File: src/rtl/ether_cmd_rx_if.sv
// ether_cmd_rx_if: SCL/SDA pads plus the decoded register-write outputs of the ether command responder.
interface ether_cmd_rx_if;
    logic       scl_in;
    logic       sda_in;
    logic       sda_oe_out;
    logic [7:0] reg_addr_out;
    logic [7:0] reg_data_out;
    logic       wr_valid_out;
    logic       busy_out;
    logic       frame_err_out;
    modport master (
        output scl_in, sda_in,
        input  sda_oe_out, reg_addr_out, reg_data_out, wr_valid_out, busy_out, frame_err_out
    );
    modport slave (
        input  scl_in, sda_in,
        output sda_oe_out, reg_addr_out, reg_data_out, wr_valid_out, busy_out, frame_err_out
    );
endinterface

File: src/rtl/ether_cmd_rx.sv
// ether_cmd_rx: I2C-style write-frame responder; decodes [ADDR+W][CMD][DATA] and strobes the pair out.
module ether_cmd_rx #(
    parameter logic [6:0] DEV_ADDR    = 7'h20,
    parameter int         SYNC_STAGES = 2,
    parameter int         GLITCH_LEN  = 3,
    parameter int         TIMEOUT_CYC = 65535
) (
    input  logic           clk_in,
    input  logic           reset_in,
    ether_cmd_rx_if.slave  bus
);
    localparam int GW = $clog2(GLITCH_LEN + 1);
    localparam int TW = $clog2(TIMEOUT_CYC + 1);
    typedef enum logic [2:0] {IDLE, ADDR, ADDR_ACK, CMD, CMD_ACK, DATA, DATA_ACK, IGNORE} state_t;
    logic [SYNC_STAGES-1:0] r_sync [2];
    logic [GW-1:0]          r_gcnt [2];
    logic [1:0]             r_filt, r_prev;
    logic [1:0]             w_raw;
    logic [TW-1:0]          r_to_cnt;
    state_t                 r_state, w_state_nxt;
    logic [2:0]             r_bit, w_bit_nxt;
    logic [7:0]             r_shift, w_shift_nxt, r_cmd, w_cmd_nxt, w_byte;
    logic                   r_ack, w_ack_nxt, w_wr_nxt, w_err_nxt;
    logic                   r_wr, r_err;
    logic [7:0]             r_reg_addr, r_reg_data;
    logic                   w_scl_rise, w_scl_fall, w_start, w_stop, w_timeout, w_byte_st, w_ack_st;
    assign w_raw = {bus.sda_in, bus.scl_in};
    // index 0 = SCL, 1 = SDA; the filtered level flips only after GLITCH_LEN disagreeing samples in a row
    always_ff @(posedge clk_in or posedge reset_in) begin
        if (reset_in) begin
            for (int i = 0; i < 2; i++) begin
                r_sync[i] <= '1;
                r_gcnt[i] <= '0;
            end
            r_filt <= '1;
            r_prev <= '1;
        end else begin
            r_prev <= r_filt;
            for (int i = 0; i < 2; i++) begin
                r_sync[i] <= {r_sync[i][SYNC_STAGES-2:0], w_raw[i]};
                if (r_sync[i][SYNC_STAGES-1] == r_filt[i]) r_gcnt[i] <= '0;
                else if (r_gcnt[i] == GW'(GLITCH_LEN - 1)) begin
                    r_filt[i] <= r_sync[i][SYNC_STAGES-1];
                    r_gcnt[i] <= '0;
                end else r_gcnt[i] <= r_gcnt[i] + 1'b1;
            end
        end
    end
    // START/STOP need SCL high on both samples, so a simultaneous SCL edge wins
    assign w_scl_rise = ~r_prev[0] & r_filt[0];
    assign w_scl_fall = r_prev[0] & ~r_filt[0];
    assign w_start    = r_prev[0] & r_filt[0] & r_prev[1] & ~r_filt[1];
    assign w_stop     = r_prev[0] & r_filt[0] & ~r_prev[1] & r_filt[1];
    assign w_timeout  = r_to_cnt == TW'(TIMEOUT_CYC);
    assign w_byte     = {r_shift[6:0], r_filt[1]};
    assign w_byte_st  = r_state inside {ADDR, CMD, DATA};
    assign w_ack_st   = r_state inside {ADDR_ACK, CMD_ACK, DATA_ACK};
    always_comb begin
        w_state_nxt = r_state;
        w_bit_nxt   = r_bit;
        w_shift_nxt = r_shift;
        w_cmd_nxt   = r_cmd;
        w_ack_nxt   = r_ack;
        w_wr_nxt    = 1'b0;
        w_err_nxt   = 1'b0;
        if (w_start) begin
            w_state_nxt = ADDR;
            w_bit_nxt   = 3'd0;
            w_ack_nxt   = 1'b0;
        end else if (w_stop) begin
            w_state_nxt = IDLE;
            w_ack_nxt   = 1'b0;
            w_err_nxt   = r_state != IDLE && r_state != IGNORE;
        end else if (w_timeout) begin
            w_state_nxt = IDLE;
            w_ack_nxt   = 1'b0;
            w_err_nxt   = 1'b1;
        end else begin
            if (w_byte_st && w_scl_rise) begin
                w_shift_nxt = w_byte;
                w_bit_nxt   = r_bit + 1'b1;
            end
            if (w_byte_st && w_scl_rise && r_bit == 3'd7) begin
                w_state_nxt = (r_state == CMD) ? CMD_ACK : (r_state == DATA) ? DATA_ACK :
                              (w_byte == {DEV_ADDR, 1'b0}) ? ADDR_ACK : IGNORE;
                w_cmd_nxt   = (r_state == CMD) ? w_byte : r_cmd;
            end
            // first SCL fall of an ACK slot pulls SDA low, the second releases it and moves on
            if (w_ack_st && w_scl_fall) begin
                w_ack_nxt = ~r_ack;
                w_wr_nxt  = r_ack && r_state == DATA_ACK;
                if (r_ack) w_state_nxt = (r_state == ADDR_ACK) ? CMD : (r_state == CMD_ACK) ? DATA : IGNORE;
            end
        end
    end
    always_ff @(posedge clk_in or posedge reset_in) begin
        if (reset_in) begin
            r_state    <= IDLE;
            r_bit      <= '0;
            r_shift    <= '0;
            r_cmd      <= '0;
            r_ack      <= 1'b0;
            r_wr       <= 1'b0;
            r_err      <= 1'b0;
            r_reg_addr <= '0;
            r_reg_data <= '0;
            r_to_cnt   <= '0;
        end else begin
            r_state  <= w_state_nxt;
            r_bit    <= w_bit_nxt;
            r_shift  <= w_shift_nxt;
            r_cmd    <= w_cmd_nxt;
            r_ack    <= w_ack_nxt;
            r_wr     <= w_wr_nxt;
            r_err    <= w_err_nxt;
            r_to_cnt <= (r_state == IDLE || w_scl_rise || w_scl_fall || w_timeout) ? '0 : r_to_cnt + 1'b1;
            if (w_wr_nxt) begin
                r_reg_addr <= r_cmd;
                r_reg_data <= r_shift;
            end
        end
    end
    assign bus.sda_oe_out    = r_ack;
    assign bus.reg_addr_out  = r_reg_addr;
    assign bus.reg_data_out  = r_reg_data;
    assign bus.wr_valid_out  = r_wr;
    assign bus.busy_out      = r_state != IDLE;
    assign bus.frame_err_out = r_err;
endmodule

File: src/flat_wrapper.sv
// flat-port wrapper written by rule: the top's interface ports become plain ports
module ether_cmd_rx_flat 
#(
    parameter logic [6:0] DEV_ADDR    = 7'h20,
    parameter int         SYNC_STAGES = 2,
    parameter int         GLITCH_LEN  = 3,
    parameter int         TIMEOUT_CYC = 65535
)
  (clk_in, reset_in, bus_scl_in, bus_sda_in, bus_sda_oe_out, bus_reg_addr_out, bus_reg_data_out, bus_wr_valid_out, bus_busy_out, bus_frame_err_out);
  ether_cmd_rx_if bus_i ();
  input  logic clk_in;
  input  logic reset_in;
  input wire logic [$bits(bus_i.scl_in)-1:0] bus_scl_in;
  input wire logic [$bits(bus_i.sda_in)-1:0] bus_sda_in;
  output wire logic [$bits(bus_i.sda_oe_out)-1:0] bus_sda_oe_out;
  output wire logic [$bits(bus_i.reg_addr_out)-1:0] bus_reg_addr_out;
  output wire logic [$bits(bus_i.reg_data_out)-1:0] bus_reg_data_out;
  output wire logic [$bits(bus_i.wr_valid_out)-1:0] bus_wr_valid_out;
  output wire logic [$bits(bus_i.busy_out)-1:0] bus_busy_out;
  output wire logic [$bits(bus_i.frame_err_out)-1:0] bus_frame_err_out;
  assign bus_i.scl_in = bus_scl_in;
  assign bus_i.sda_in = bus_sda_in;
  assign bus_sda_oe_out = bus_i.sda_oe_out;
  assign bus_reg_addr_out = bus_i.reg_addr_out;
  assign bus_reg_data_out = bus_i.reg_data_out;
  assign bus_wr_valid_out = bus_i.wr_valid_out;
  assign bus_busy_out = bus_i.busy_out;
  assign bus_frame_err_out = bus_i.frame_err_out;
  ether_cmd_rx #(.DEV_ADDR(DEV_ADDR), .SYNC_STAGES(SYNC_STAGES), .GLITCH_LEN(GLITCH_LEN), .TIMEOUT_CYC(TIMEOUT_CYC)) u_core (.clk_in(clk_in), .reset_in(reset_in), .bus(bus_i));
endmodule
File: config.mk
export PLATFORM = ihp-sg13g2
export DESIGN_NAME = ether_cmd_rx_flat
export DESIGN_NICKNAME = d
export VERILOG_FILES = /design/src/rtl/ether_cmd_rx_if.sv /design/src/rtl/ether_cmd_rx.sv /design/src/flat_wrapper.sv
export SDC_FILE = /design/constraint.sdc
export NUM_CORES = 1
export LEC_CHECK = 0
export BUFFER_PORTS_ARGS = -buffer_cell sg13g2_buf_2
export CORE_ASPECT_RATIO = 1.5
export CORE_MARGIN = 22
export CORE_UTILIZATION = 50
export DETAILED_ROUTE_END_ITERATION = 12
export PLACE_DENSITY = 0.71
export SLEW_MARGIN = 20
export SYNTH_ARGS = -nofsm -noshare
export SYNTH_HDL_FRONTEND = slang
export SYNTH_SLANG_ARGS = --single-unit
File: constraint.sdc
create_clock -name clk_in -period 5.5 [get_ports clk_in]
set_input_delay 1.1 -clock clk_in [delete_from_list [all_inputs] [get_ports clk_in]]
set_output_delay 1.1 -clock clk_in [all_outputs]
set_load 0.05 [all_outputs]
==> impl_metrics.csv <==
group,metric,value,unit
floorplan,num_io_pins,24,
finish,final_util,57.5,%
worst_hold_path,hp-start,"u_core.r_sync[0]",
synthesis,ys_seq_area_share,62.0,%
place,place_hpwl,5550,microns
global_routing,grt_first_pass_wirelength,12200,microns
critical_path,cp-end-kind,"output pin",
drt,drt_iter0_markers,50,
floorplan,dieArea,22200,sq um
clocking,cts_buffers,17,
job,drv_cap,0,
synthesis,ys_seq_elements,69,
floorplan,die_h,172,microns
clocking,tritoncts,"built",
synthesis,netlist.area_leader.share,62.0,%
drt,vias_per_cell,6.05,
drt,ant_nets,0,
global_routing,grt_pass1_vias,1977,
sta,finalCritPeriodShare,37.6,%
floorplan,core,10600,sq um
critical_path,worst_setup_path_start_kind,"flip-flop",
power,power.leakage,322,nW
synthesis,synth-simple-area-share,14.6,%
worst_hold_path,min_path_type,"reg2reg",
critical_path,crit_arrival,970,ps
place,placed_cells,273,
critical_path,crit_fanout,6,
clocking,clock-sinks,69,
finish,antenna_cells,0,
sta,drv_fanout,1,
synthesis,yosys-top-cells-area,"dfrbpq_1, mux2_1, mux2_2",
sta,drv_slew,0,
synthesis,synth_area,5460,sq um
synthesis,synth_top_area_cell,"dfrbpq_1",
finish,regArea,3380,sq um
drt,wl_metal4,74,microns
synthesis,syn-num-nets,246,
synthesis,synth_flop_cell,"dfrbpq_1",
drt,wl_metal2,4410,microns
critical_path,cp.required,4400,ps
critical_path,reg2regPathDepth,6,
sta,hold_violations,0,
global_routing,grt_use_total,5.12,%
clocking,root_buffer,"buf_4",
sta,setup_viol,0,
clocking,cts_setup_buffers,0,
finish,fill_cells,531,
sta,period_minus_slack,2070,ps
finish,fin_area,6090,sq um
drt,metal3WireLength,2930,microns
worst_hold_path,hold_end,"u_core.r_sync[1]",
floorplan,die_w,129,microns
critical_path,reg2reg_to,"u_core.bus.reg_addr_out[4]",
sta,fmax,483,MHz
critical_path,r2r-start,"u_core.r_to_cnt[5]",
critical_path,reg2reg_slack,3740,ps
clocking,clkTransAtPathRegs,30,ps
worst_hold_path,worstHoldPathCells,0,
synthesis,synth_comb_area_leader,"simple AND/OR/NAND/NOR gates",
global_routing,grt-ovfl-total,0,
drt,drtPass1Iterations,4,
floorplan,tapCellCount,0,
global_routing,antenna_found_initial,0,
finish,instances_no_fill,301,
place,dpl-instance-area,5640,sq um
clocking,cts_resized,0,
synthesis,syn_avg_cell_area,22.5,sq um
global_routing,grt_max_degree,17,
power,peakVddDrop,1980,uV
clocking,ctsLongestPathBuffers,2,
floorplan,start_util,51.5,%
sta,tns,0,ps
floorplan,rows,33,
synthesis,muxShareOfSynthArea,12.2,%
finish,multiInputGateArea,1850,sq um
outcome,status,"complete, but fails checks",
sta,rsz0062_at_grt,"false",
finish,final_nets,296,
finish,syn2layout_area_growth,11.6,%
sta,max_slew_margin,88.0,%
power,powerDensity,232,nW/um^2
clocking,clock_latency,330,ps
drt,via_count,1822,
drt,wirelength,7410,microns
place,io_buffers,23,
outcome,violations,"fanout limit",
sta,tightest_slew,301,ps
sta,final.setup_skew,4.43,ps
synthesis,yosys_warnings,1,
finish,drive_gt1_share,16.6,%
synthesis,synth_cell_type_count,32,
synthesis,synth_compound_area_share,2.83,%
critical_path,criticalPathCategory,"reg2out",
place,globalplace.congestion,0.467,
synthesis,syn-instance-count,242,
synthesis,synth-xor-area-share,4.26,%
drt,routedWlPerCell,24.6,microns
clocking,h-tree-depth,4,
clocking,cts_hold_buffers,0,
drt,drc_errors,0,
[area by class of cell]
type,count,share of cell area (%)
clock inverters,11,0.983
clock buffers,17,6.44
multi-input cells,150,30.4
repair buffers,39,5.33
inverters,15,1.34
flip-flops and latches,69,55.5
[metrics by stage]
stage / worst slack, ps / power (W) / hold slack [ps]
finish: 3430 / 0.00141 / 194
global route: 3330 / 0.00148 / 196
CTS: 3400 / 0.00142 / 195
detailed placement: 3400 / 0.00106 / 186
global placement: 3420 / 0.00105 / 185
floorplan: 2990 / 0.00101 / 184
[kinds of logic after synthesis]
kind of cell,count (synthesis)
DFF,69
buffers and inverters,23
and+or+nand+nor,82
muxes,36
xor gates and xnor gates,16
AOI/OAI and AO/OA,16
[where the power goes]
group	internal, W	switching, W
sequential	0.000801	0.0000567
combinational	0.0000907	0.000102
clock	0.000225	0.000136
total	0.00112	0.000295
[worst max path at each step]
| stage | startpoint | end | slack (ps) | depth (start not counted) |
|---|---|---|---|---|
| after global placement | reset_in | u_core.r_sync[0] | 3420 | 5 |
| after global routing | u_core.r_state[1] | bus_busy_out | 3330 | 3 |
| after floorplan | reset_in | u_core.bus.frame_err_out | 2990 | 1 |
| after detailed placement | reset_in | u_core.r_sync[0] | 3400 | 5 |
| after CTS | u_core.r_state[1] | bus_busy_out | 3400 | 3 |
| final | u_core.r_state[1] | bus_busy_out | 3430 | 3 |
[sequential cells by signal, summed over array words and instances, names as in the netlist, 2 cells and up]
signal	cells
u_core.r_cmd	8
u_core.bus.reg_data_out	8
u_core.bus.reg_addr_out	8
u_core.r_prev	2
u_core.r_to_cnt	16
u_core.r_filt	2
u_core.r_shift	8
u_core.r_bit	3
u_core.r_state	3
u_core.r_gcnt	4
u_core.r_sync	4
[per-layer routing]
layer | vias to the layer above | share of wire [%] | GRT usage (%)
Metal3 | 17 | 39 | 7.42
Metal2 | 799 | 59 | 13.8
Metal5 | - | 0 | 0
Metal4 | 0 | 1.0 | 0
Metal1 | 1006 | - | -
[placed cells by master (no fill, tap or decap)]
master | synthesis | routed
dfrbpq_1 | 69 | 69
mux2_1 | 29 | 29
inv_1 | 15 | 26
buf_2 | 0 | 23
nor2_1 | 19 | 19
buf_8 | 2 | 16
buf_1 | 3 | 16
nand4_1 | 10 | 10
xnor2_1 | 9 | 9
nand3_1 | 8 | 8
nor3_1 | 8 | 8
mux2_2 | 7 | 7
nand2_1 | 7 | 7
a21oi_1 | 7 | 7
xor2_1 | 7 | 7
o21ai_1 | 6 | 6
or3_1 | 4 | 4
nor4_1 | 4 | 4
and4_1 | 4 | 4
nand2b_1 | 4 | 4
nand3b_1 | 3 | 3
nor2b_1 | 3 | 3
and2_1 | 2 | 2
a22oi_1 | 2 | 2
or4_1 | 1 | 1
nand2b_2 | 1 | 1
or2_1 | 1 | 1
a221oi_1 | 1 | 1
nor4_2 | 1 | 1
and3_1 | 1 | 1
nand2_2 | 1 | 1
buf_4 | 2 | 1
[Yosys cell counts, types with 7 or more instances]
cell type  number
dfrbpq_1       69
mux2_1         29
nor2_1         19
inv_1          15
nand4_1        10
xnor2_1         9
nand3_1         8
nor3_1          8
a21oi_1         7
mux2_2          7
nand2_1         7
xor2_1          7
[critical path, cell delays in order, from the launching register on]
cell	delay [ps]
dfrbpq_1	220
nor3_1	200
inv_1	70
buf_2	140
No activity file was read; power rests on OpenSTA's default activity.
